==> config.mk <==
export PLATFORM = asap7
export DESIGN_NAME = mem_sum_master
export DESIGN_NICKNAME = d
export VERILOG_FILES = /design/src/rtl/mem_sum_master.sv
export SDC_FILE = /design/constraint.sdc
export NUM_CORES = 1
export LEC_CHECK = 0
export BUFFER_PORTS_ARGS = -buffer_cell BUFx4_ASAP7_75t_R
export CORE_MARGIN = 1
export CORE_UTILIZATION = 55
export CORNER = TC
export CTS_CLUSTER_DIAMETER = 25
export DETAILED_ROUTE_END_ITERATION = 8
export PLACE_DENSITY = 0.88
export SYNTH_ARGS = -nofsm -noshare
export SYNTH_HDL_FRONTEND = slang
export SYNTH_SLANG_ARGS = --single-unit
==> constraint.sdc <==
# times in ps, capacitances in fF
create_clock -name clk -period 845 [get_ports clk]
set_clock_uncertainty 10 [all_clocks]
set_input_delay 169 -clock clk [delete_from_list [all_inputs] [get_ports clk]]
set_output_delay 169 -clock clk [all_outputs]
set_load 10 [all_outputs]
==> src/rtl/mem_sum_master.sv <==
// mem_sum_master: reads count words from base, sums them, writes the sum to dest.
// Define MEM_SUM_SATURATE_EN to saturate the accumulator instead of wrapping.
module mem_sum_master #(
    parameter int ADDR_W = 10,
    parameter int DATA_W = 16
) (
    input  logic              clk,
    input  logic              rst,
    input  logic              start,
    input  logic [ADDR_W-1:0] base_addr,
    input  logic [ADDR_W-1:0] count,
    input  logic [ADDR_W-1:0] dest_addr,
    output logic [ADDR_W-1:0] mem_address,
    output logic              mem_write_en,
    output logic [DATA_W-1:0] mem_wdata,
    input  logic [DATA_W-1:0] mem_rdata,
    output logic              busy,
    output logic              done,
    output logic [DATA_W-1:0] result
);
    typedef enum logic [1:0] {IDLE, READ, WRITE, DONE} state_t;
    localparam logic [ADDR_W-1:0] ONE = 1;
    state_t state, state_n;
    logic [ADDR_W-1:0] remaining, remaining_n, dest, dest_n, mem_address_n;
    logic [DATA_W-1:0] acc, acc_n, sum, mem_wdata_n, result_n;
    logic [DATA_W:0] raw;
    logic mem_write_en_n, busy_n, done_n;
    assign raw = {1'b0, acc} + {1'b0, mem_rdata};
`ifdef MEM_SUM_SATURATE_EN
    assign sum = raw[DATA_W] ? '1 : raw[DATA_W-1:0];
`else
    assign sum = raw[DATA_W-1:0];
`endif
    always_comb begin
        state_n = state;
        remaining_n = remaining;
        dest_n = dest;
        acc_n = acc;
        mem_address_n = mem_address;
        mem_write_en_n = 1'b0;
        mem_wdata_n = '0;
        busy_n = busy;
        done_n = 1'b0;
        result_n = result;
        case (state)
            IDLE: if (start) begin
                dest_n = dest_addr;
                remaining_n = count;
                acc_n = '0;
                mem_address_n = base_addr;
                busy_n = 1'b1;
                state_n = (count == '0) ? WRITE : READ;
            end
            READ: begin
                acc_n = sum;
                mem_address_n = mem_address + ONE;
                remaining_n = remaining - ONE;
                state_n = (remaining == ONE) ? WRITE : READ;
            end
            // First WRITE cycle presents the strobe; the second retires it.
            WRITE: if (!mem_write_en) begin
                mem_address_n = dest;
                mem_wdata_n = acc;
                mem_write_en_n = 1'b1;
            end else begin
                result_n = acc;
                done_n = 1'b1;
                busy_n = 1'b0;
                state_n = DONE;
            end
            default: state_n = IDLE;
        endcase
    end
    always_ff @(posedge clk) begin
        if (rst) begin
            state <= IDLE;
            remaining <= '0;
            dest <= '0;
            acc <= '0;
            mem_address <= '0;
            mem_write_en <= 1'b0;
            mem_wdata <= '0;
            busy <= 1'b0;
            done <= 1'b0;
            result <= '0;
        end else begin
            state <= state_n;
            remaining <= remaining_n;
            dest <= dest_n;
            acc <= acc_n;
            mem_address <= mem_address_n;
            mem_write_en <= mem_write_en_n;
            mem_wdata <= mem_wdata_n;
            busy <= busy_n;
            done <= done_n;
            result <= result_n;
        end
    end
endmodule

# --- Yosys cells after proc, flatten, opt, wreduce, memory -nomap -nowiden ---
# Index checks and enable logic that the tools add are counted.
word_totals:
  register_bits: 83
  wordCells: 50
  output_inout_bits: 45
op_classes:
  add_sub_neg: 3
  n_reduce_logical: 13
  n_eq_ne: 6
  mux: 17
  bitwise: 1
op_table:
  columns: ["cell", "n"]
  rows:
  - ["16-bit case mux with 2 select lines", 1]
  - ["10-bit two-way mux", 3]
  - ["10-bit case mux with 3 select lines", 1]
  - ["10-bit case mux with 2 select lines", 1]
  - ["16-bit adder", 1]
  - ["16-bit two-way mux", 1]
  - ["10-bit by 1-bit adder with 10-bit output (second input constant)", 1]
  - ["10-bit by 1-bit == test with 1-bit output (second input constant)", 1]
  - ["10-bit zero test", 1]
  - ["10-bit by 1-bit subtractor with 10-bit output (second input constant)", 1]
  - ["2-bit two-way mux", 4]
  - ["2-bit AND reduction", 4]
  - ["2-bit inequality test (second input constant)", 3]
  - ["2-bit case mux with 3 select lines", 1]
  - ["3-bit AND reduction", 2]
  - ["1-bit two-way mux", 4]
  - ["2-bit nonzero test", 2]
  - ["3-bit nonzero test", 1]
  - ["3-bit OR reduction", 1]
  - ["2-bit by 1-bit == test with 1-bit output (second input constant)", 1]
  - ["2-bit == test (second input constant)", 1]
  - ["2-bit zero test", 1]
  - ["1-bit case mux with 2 select lines", 1]
  - ["2-bit OR reduction", 1]
  - ["1-bit inverter", 1]

# --- Depth between registers and ports, before layout ---
# Gate-level depths: netlist of the first run.
depth:
  ltp_word: 4
  mapped_depth: 10
  depth_no_buf: 10

# --- Worst setup path before layout of the first run ---
# OpenSTA, ideal clock, no wires.
synth_timing:
  path_type: "input to register"
  from: "in mem_rdata[0]"
  to: "reg acc[14]"
  path_buffers: 0
  setup_slack_ps: 391.0
  setup_time_ps: 14.3
  t_arrival_ps: 429.7
  path_stages: 9
  cell_sequence: "AND2x2 FAx1 INVx1 MAJx2 AO211x2 AND4x2 OA31x2 AND5x1 OR4x2"
synth_between:
  elab_chain_len: 2
synth_rtl:
  columns: ["element", "line_no", "source"]
  rows:
  - ["start, declared", "16", "input logic [DATA_W-1:0] mem_rdata,"]
  - ["16-bit adder", "28", "assign raw = {1'b0, acc} + {1'b0, mem_rdata};"]
  - ["16-bit case mux with 2 select lines", "45", "case (state)"]
  - ["end signal, assigned", "90", "acc <= acc_n;"]
  - ["end, declared", "25", "logic [DATA_W-1:0] acc, acc_n, sum, mem_wdata_n, result_n;"]
# Every way passes these cells.
# A chain may end at the register's enable or synchronous reset.

# --- Worst setup path after layout of the first run ---
layout_timing:
  from: "reg state[0]"
  to: "reg result[0]"
layout_between:
  elab_chain_len: 2
layout_rtl:
  columns: ["element", "line_no", "source"]
  rows:
  - ["start, declared", "23", "state_t state, state_n;"]
  - ["start signal, assigned", "87", "state <= state_n;"]
  - ["2-bit == test", "45", null]
  - ["2-bit AND reduction (no source line)", null, null]
  - ["end signal, assigned", "96", "result <= result_n;"]
  - ["end, declared", "19", "output logic [DATA_W-1:0] result"]
# Every way passes these cells.

==> results.toml, run 1 <==
[run_status]
status = "finished clean"

[layout]
final_layout_size_suffix_gt1_share_pct = 33.9
final_area_sq_um = 87.1
finalNonFillerCells = 795
n_antenna_cell = 0
nFillCells = 716
final_cell_mix = "BUFx4, INVx1, DFFHQNx1"
layout.nets = 756
layout_commonest_cell = "BUFx4"
syn2layout_area_growth_pct = 14.1

[route]
drt-m2-wl_um = 580
dr.pass1.iters = 4
drc = 0
route.m4.wl_um = 166
m3_length_um = 754
routedWlPerCell_um = 1.99
viasPerCell = 7.50
totalWireLength_mm = 1.58
drt_iter0_markers = 132
num_vias = 5966
drtAntennaViolNets = 0

[yosys]
ys_types = 40
yosys_warnings = 1
synth_flop_cell = "DFFHQNx1"
ys_async_sr_fraction_pct = 0
synth_seq_cells = 83
syn_area_sq_um = 76.3
syn-instance-count = 635
synth_area_per_cell_sq_um = 0.120
synth_nets = 685
synth_seq_area_share_pct = 31.7

[power]
powerDensity_nw_per_um2 = 3180
p_total_w = 0.000277
leakagePower_nw = 77.8
peakVddDrop_v = 0.00116

[floorplanning]
rows = 43
dieWidth_um = 13.8
coreArea_sq_um = 136
start_util_pct = 56.1
io_pins = 94
dieArea_sq_um = 190
die_h_um = 13.8

[cts]
root_buffer = "BUFx4"
cts_tree = "built"
cts_htree_levels = 3
path_clk_slew_ps = 23
cts_setup_buffers = 0
clk_latency_ps = 65
clock_sinks = 83
numCtsBuffers = 9
postCtsHoldBufs = 0
cts_buffer_depth = 2
cts_resized = 0

[sta]
tightestPinTransition_ps = 268
setup_viol = 0
rsz0062_at_grt = "false"
period_needed_ps = 443
final_hold_viol_count = 0
slew_headroom_pct = 16.4
tns_ps = 0
max_freq_ghz = 2.26
final_max_slew_viol_count = 0
period_share_pct = 52.4
setup_slack_ps = 402

[place]
post_dp_cell_area_sq_um = 85.7
dp_slack_ps = 350
dpl.cell_count = 781
io_buffers = 93
dpl.hpwl_mm = 1.16
place_congestion = 0.541

[worst_setup_path]
crit_type = "reg -> reg"
r2r-end = "result[0]"
cp.arrival_ps = 485
critical_path_peak_fanout = 30
r2r_slack_ps = 402
cp_data_required_time_ps = 887
r2r-start = "state[0]"
ff2ff_path_depth = 4
start_kind = "flip-flop"
endpoint_kind = "flip-flop"

[global_route]
grt_max_degree = 38
grt_pass1_vias = 5605
overflow = 0
grt_first_pass_wirelength_mm = 2.57
grtUsageTotal_pct = 10.2

[flow_run]
cap_violations = 0

[min_path]
hp-start = "acc[0]"
hold_path_class = "reg -> reg"
holdPathStages = 1
hold_path_end = "mem_wdata[0]"
[stage by stage]
| step | hold WS (ps) | util (%) |
|---|---|---|
| 2_1_floorplan | 48.5 | - |
| 3_3_place_gp | 51.6 | 63.0 |
| 3_5_place_dp | 52.7 | 63.0 |
| 4_1_cts | 53.4 | 64.0 |
| 5_1_grt | 56.2 | 64.0 |
| 6_report | 53.2 | 64.0 |
[how the worst max path moves through the flow]
stage | from | endpoint | slack (ps) | cells after the start
after floorplan | mem_rdata[0] | acc[14] | 391 | 9
after global placement | mem_rdata[0] | acc[14] | 356 | 10
after detailed placement | mem_rdata[0] | acc[14] | 350 | 10
after CTS | state[0] | result[0] | 409 | 4
after global routing | state[0] | result[4] | 383 | 4
final | state[0] | result[0] | 402 | 4
[layer usage]
layer	up-vias	track usage (%)
M7	-	0
M2	3137	22.8
M6	0	0
M3	414	19.9
M5	2	4.09
M1	2325	-
M4	88	3.11
[power breakdown]
part	total [W]	internal, W	switching (W)
registers	0.000132	0.000124	0.00000805
logic	0.0000800	0.0000367	0.0000432
clock network	0.0000644	0.0000256	0.0000387
total	0.000277	0.000187	0.0000900
[synth_stat cells (2+ instances only)]
cell type,n,share of area [%]
BUFx6f,3,0.57
XNOR2x2,11,2.3
NAND2x1,53,6.1
AOI22x1,8,1.5
AO21x1,50,5.7
AO22x1,9,1.5
AOI211x1,3,0.69
NAND3x1,10,2.1
AND2x2,30,3.4
INVx1,94,5.4
OR2x2,8,0.92
XOR2x2,2,0.42
OA21x2,19,2.5
AND5x1,3,0.46
OR3x1,27,3.1
AOI221x1,4,1.1
AO31x2,4,1.2
OA31x2,3,0.86
BUFx2,33,3.2
OA211x2,42,6.4
OAI22x1,2,0.38
AOI21x1,9,1.4
MAJx2,5,0.86
DFFHQNx1,83,32
AND3x1,21,2.4
OAI21x1,13,2.0
AO32x1,7,1.1
OR4x1,13,1.7
AND4x1,7,0.94
AO221x1,7,1.3
INVx2,2,0.15
NOR2x1,42,4.8
[final cells by class]
cell class	count	area, sq um	share of cell area, %
multi-input cells	420	45.1	51.7
flip-flops and latches	83	24.2	27.8
repair buffers	96	9.75	11.2
inverters	96	4.23	4.85
well taps	86	2.51	2.88
clock buffers	12	1.22	1.41
clock inverters	2	0.146	0.167
[flip-flops by register name (all words and copies together), names as in the netlist, 2 cells and up]
register / count
acc: 16
dest: 10
mem_address: 10
mem_wdata: 16
remaining: 10
result: 16
state: 2
[kinds of logic (layout without fill, tap and decap cells)]
group | Yosys count | in the layout | synth area share [%]
simple gates | 218 | 218 | 26.6
buf+inv | 132 | 206 | 9.26
compound gates | 182 | 182 | 28.3
flops | 83 | 83 | 31.7
fa+ha+maj | 6 | 6 | 1.13
xor+xnor | 14 | 14 | 2.96
[worst max-delay path: stages, from the launching register on]
cell and delay [ps]:
DFFHQNx1 122, INVx1 80, OR3x1 124, NAND2x1 37
OA211x2 33
Note: power is estimated with default switching activity, not from simulation.
==> run 2, diff against run 1 <==
--- a/config.mk
+++ b/config.mk
@@ -5,6 +5,7 @@
 export SDC_FILE = /design/constraint.sdc
 export NUM_CORES = 1
 export LEC_CHECK = 0
+export ABC_AREA = 1
 export BUFFER_PORTS_ARGS = -buffer_cell BUFx4_ASAP7_75t_R
 export CORE_MARGIN = 1
 export CORE_UTILIZATION = 55
==> constraint.sdc (replaced) <==
# times in ps, capacitances in fF
create_clock -name clk -period 427 [get_ports clk]
set_clock_uncertainty 10 [all_clocks]
set_input_delay 85.4 -clock clk [delete_from_list [all_inputs] [get_ports clk]]
set_output_delay 85.4 -clock clk [all_outputs]
set_load 10 [all_outputs]
==> run 2 against run 1 <==
  * First-iteration DRC count is 50% lower
  * Fmax rose by 32%
  * Power grew 110%
  * Utilization increased by 3.3 points
  * Register-to-register slack worse by 310 ps
  * Clock-buffer cell count rose by 1
  * Sequential share of layout area grew 0.86 points
  * Clock power rose to 2.7 times the previous value
  * Synthesized area is 6.5% lower
  * Via count shrank 13%
  * Sequential cell count unchanged
  * Critical path type unchanged
==> results.toml, run 2 <==
[run_status]
status = "finished clean"

[cts]
cts_setup_buffers = 0
numCtsBuffers = 9
path_clk_slew_ps = 27
cts_buffer_depth = 2
clock_sinks = 83
postCtsHoldBufs = 0
cts_tree = "built"
root_buffer = "BUFx4"
clk_latency_ps = 65
cts_resized = 0
cts_htree_levels = 3

[route]
viasPerCell = 6.67
drc = 0
num_vias = 5191
totalWireLength_mm = 1.41
drtAntennaViolNets = 0
dr.pass1.iters = 3
routedWlPerCell_um = 1.81
drt_iter0_markers = 66

[sta]
period_needed_ps = 335
final_hold_viol_count = 0
tns_ps = 0
tightestPinTransition_ps = 129
period_share_pct = 78.3
final_max_slew_viol_count = 0
setup_viol = 0
max_freq_ghz = 2.99
rsz0062_at_grt = "false"
slew_headroom_pct = 59.6

[yosys]
synth_seq_area_share_pct = 33.9
synthTopCellsByCount = "INVx1, DFFHQNx1, OA21x2"
syn_area_sq_um = 71.4
synth_most_common_cell = "INVx1"
ys_types = 34
synth_nets = 649
yosys_warnings = 1
synth_seq_cells = 83
synth_area_per_cell_sq_um = 0.119
syn-instance-count = 599
synth_top_area_share_pct = 33.9
synthTopCellsByArea = "DFFHQNx1, OA21x2, AOI21x1"
synth.largest_area_cell = "DFFHQNx1"
synth_flop_cell = "DFFHQNx1"
ys_async_sr_fraction_pct = 0

[floorplanning]
io_pins = 94
dieWidth_um = 13.4
die_h_um = 13.4
start_util_pct = 56.8
dieArea_sq_um = 179
coreArea_sq_um = 126
rows = 41

[place]
dpl.cell_count = 762
io_buffers = 93
place_congestion = 0.558
dpl.hpwl_mm = 1.10

[worst_setup_path]
critical_path_peak_fanout = 25
cp_data_required_time_ps = 479
r2r-end = "mem_address[4]"
cp.arrival_ps = 387
endpoint_kind = "flip-flop"
crit_type = "reg -> reg"
ff2ff_path_depth = 6
r2r-start = "state[1]"
start_kind = "flip-flop"
r2r_slack_ps = 92

[layout]
syn2layout_area_growth_pct = 18.4
final_layout_size_suffix_gt1_share_pct = 37.9
n_antenna_cell = 0
layout.nets = 741
final_cell_mix = "INVx1, BUFx4, DFFHQNx1"
finalNonFillerCells = 778
reg.largest.list = "acc: 16 flops, mem_wdata: 16 flops, result: 16 flops"
layout_commonest_cell = "INVx1"

[min_path]
hp-start = "base_addr[6]"
hold_path_class = "in -> reg"
hold_path_end = "mem_address[6]"
holdPathStages = 3

[global_route]
grt_first_pass_wirelength_mm = 2.32
grt_max_degree = 26
grtUsageTotal_pct = 10.0
overflow = 0
grt_pass1_vias = 4935

[power]
powerDensity_nw_per_um2 = 6910
leakagePower_nw = 79.3
peakVddDrop_v = 0.00225

[flow_run]
cap_violations = 0
run 2: cell count changes after synthesis, moves of 11 or more:
cell,change
OA21x2,+59
BUFx2,-20
AOI21x1,+46
AO21x1,-18
OA211x2,-40
OR4x1,-12
XOR2x2,+16
AND3x1,-11
OR3x1,-27
run 2: logic make-up after synthesis:
family / after synthesis / share of synthesized area [%]
AOI/OAI and AO/OA: 208 / 32.0
xor gates and xnor gates: 21 / 4.76
adders and majority gates: 1 / 0.286
buffers and inverters: 131 / 9.11
DFF: 83 / 33.9
and+or+nand+nor: 155 / 19.9
run 2: worst max-delay path, cell delays in order, from the launching register on:
cell      delay (ps)
DFFHQNx1          84
INVx2             30
NOR2x2            15
BUFx3             53
NOR2x1            65
AO22x1            47
OA21x2            25
run 2: routing by layer:
layer  routed length [um]  vias to the layer above  global-route usage (%)
M7                      0                        -                       0
M6                      0                        0                       0
M5                     64                        0                    3.73
M4                    138                       70                    2.72
M3                    665                      289                    19.3
M2                    539                     2725                    23.4
M1                      -                     2107                       -
run 2: power breakdown:
group | total, W | internal [W] | switching [W]
Combinational | 0.000157 | 0.0000660 | 0.0000905
Clock | 0.000173 | 0.0000871 | 0.0000861
Sequential | 0.000254 | 0.000245 | 0.00000956
run 2: metrics by stage:
step / hold WS, ps / utilization, % / cell area (sq um) / setup WS [ps] / power, W
final: 36.4 / 67.3 / 84.5 / 92.5 / 0.000584
after detailed placement: 59.6 / 65.6 / 82.4 / 65.0 / 0.000420
after floorplan: 55.7 / - / 71.4 / 108 / 0.000389
after CTS: 35.5 / 67.3 / 84.5 / 94.0 / 0.000584
after global routing: 32.4 / 67.3 / 84.5 / 81.9 / 0.000599
after global placement: 59.4 / 65.6 / 82.4 / 69.3 / 0.000417
run 2: cell type report:
class	instances	area, sq um
Timing Repair Buffer	99	10.0
Clock buffer	13	1.84
Multi-Input combinational cell	385	40.6
Tap cell	82	2.39
Sequential cell	83	24.2
Fill cell	636	41.0
Inverter	113	5.10
Clock inverter	3	0.292
run 2: worst max-delay path by stage:
stage,startpoint,endpoint,slack (ps),depth (start not counted)
3_5_place_dp,mem_rdata[0],acc[10],65,11
2_1_floorplan,mem_rdata[0],acc[10],108,10
5_1_grt,state[1],mem_address[4],82,6
3_3_place_gp,mem_rdata[0],acc[10],69,11
4_1_cts,state[1],mem_address[4],94,6
6_report,state[1],mem_address[4],92,6
==> run 3, diff against run 2 <==
==> constraint.sdc (replaced) <==
# times in ps, capacitances in fF
create_clock -name clk -period 330 [get_ports clk]
set_clock_uncertainty 10 [all_clocks]
set_input_delay 66 -clock clk [delete_from_list [all_inputs] [get_ports clk]]
set_output_delay 66 -clock clk [all_outputs]
set_load 10 [all_outputs]
==> run 3 against run 2 <==
  * Wire length up 0.14%
  * Non-clock buffer count grew 5
  * Die area is the same
==> results.toml, run 3 (same netlist as run 2, synthesis figures left out) <==
[cts]
cts_buffer_depth = 2
cts_htree_levels = 3
cts_tree = "built"
cts_setup_buffers = 0
root_buffer = "BUFx4"
clk_latency_ps = 66
postCtsHoldBufs = 0
path_clk_slew_ps = 28
numCtsBuffers = 9
clock_sinks = 83
cts_resized = 0

[sta]
period_needed_ps = 304
period_share_pct = 92.2
final_max_slew_viol_count = 0
tns_ps = 0
final_hold_viol_count = 0
rsz0062_at_grt = "false"
max_freq_ghz = 3.29
setup_viol = 0
holdWs_ps = 16.4
slew_headroom_pct = 60.7
tightestPinTransition_ps = 126

[route]
drc = 0
routedWlPerCell_um = 1.80
dr.pass1.iters = 4
drt_iter0_markers = 85
drtAntennaViolNets = 0
totalWireLength_mm = 1.41
num_vias = 5238
viasPerCell = 6.69

[floorplanning]
io_pins = 94
die_h_um = 13.4
dieArea_sq_um = 179
dieWidth_um = 13.4
coreArea_sq_um = 126
rows = 41
start_util_pct = 56.8

[place]
post_dp_cell_area_sq_um = 83.0
io_buffers = 93
dpl.hpwl_mm = 1.12
place_congestion = 0.560

[global_route]
grt_pass1_vias = 5056
grt_max_degree = 37
gr-usage-m3_pct = 19.8
grtUsageTotal_pct = 9.93
overflow = 0
grt_first_pass_wirelength_mm = 2.30
grtUsagem4_pct = 2.90
grt_use_m2_pct = 22.2
grt-busiest-layer = "M2"

[worst_setup_path]
cp.arrival_ps = 346
cp_data_required_time_ps = 372
endpoint_kind = "flip-flop"
cpMostUsedCell = "AOI21x1"
start_kind = "flip-flop"
crit_type = "reg -> reg"
crit_chain = "NOR2x1 -> FAx1 -> NOR2x1 -> NAND2x1 -> AOI21x1 -> AOI21x1 -> XOR2x1 -> NAND2x1 -> AOI21x1"
max_stage_delay_ps = 68
cp_slowest_cell = "DFFHQNx1"
critical_path_peak_fanout = 3

[layout]
syn2layout_area_growth_pct = 19.6
layout.nets = 746
final_area_sq_um = 85.3
n_antenna_cell = 0
final_cell_mix = "INVx1, BUFx4, DFFHQNx1"
layout_commonest_cell = "INVx1"
reg.largest.list = "acc: 16 flops, mem_wdata: 16 flops, result: 16 flops"
final_layout_size_suffix_gt1_share_pct = 38.4
post-route-util_pct = 68.0

[power]
powerDensity_nw_per_um2 = 9090
power.switching_w = 0.000240
clkPwrFrac_pct = 31.2
leakagePower_nw = 80.9
pwr-share-seq_pct = 42.4
p_total_w = 0.000776
power.share.switching_pct = 31.0
peakVddDrop_v = 0.00364
intPower_w = 0.000535
p_comb_share_pct = 26.4

[min_path]
hold_path_class = "in -> reg"

[flow_run]
cap_violations = 0

[run_status]
status = "finished clean"
run 3: final timing paths:
path,end,cells past startpoint,startpoint,slack (ps)
max,acc[10],9,acc[0],26
min,mem_address[7],3,base_addr[7],16
max reg2reg,acc[10],9,acc[0],26
min reg2reg,mem_address[6],3,dest[6],59
run 3: critical path, delay by kind of cell (launching register included):
| kind | cells | cell delay (ps) |
|---|---|---|
| adder cells (fa/ha/maj) | 1 | 39 |
| AO/OA/AOI/OAI | 3 | 55 |
| XOR/XNOR | 1 | 25 |
| AND/OR/NAND/NOR | 4 | 92 |
| flip-flops | 1 | 68 |
run 3: power groups by stage:
stage               clock [W]  combinational [W]  sequential (W)
global route         0.000251           0.000213        0.000330
CTS                  0.000242           0.000205        0.000329
detailed placement          0           0.000204        0.000341
floorplan                   0           0.000163        0.000340
finish               0.000242           0.000205        0.000329
global placement            0           0.000201        0.000341
run 3: routing by layer:
layer | vias up | wire length, um
M1 | 2118 | -
M2 | 2741 | 525
M3 | 310 | 676
M4 | 69 | 148
M5 | 0 | 59
M6 | 0 | 0
M7 | - | 0
run 3: metrics by stage:
step	std cells	setup slack (ps)
4_1_cts	783	27.3
3_3_place_gp	767	1.07
3_5_place_dp	767	-4.46
6_report	783	25.6
5_1_grt	783	12.5
2_1_floorplan	599	30.1
run 3: final cells by class:
class,instances,area (sq um)
well taps,82,2.39
multi-input cells,385,40.6
clock buffers,13,2.11
clock inverters,3,0.248
inverters,113,5.10
repair buffers,104,10.6
fillers,624,40.2
flip-flops and latches,83,24.2
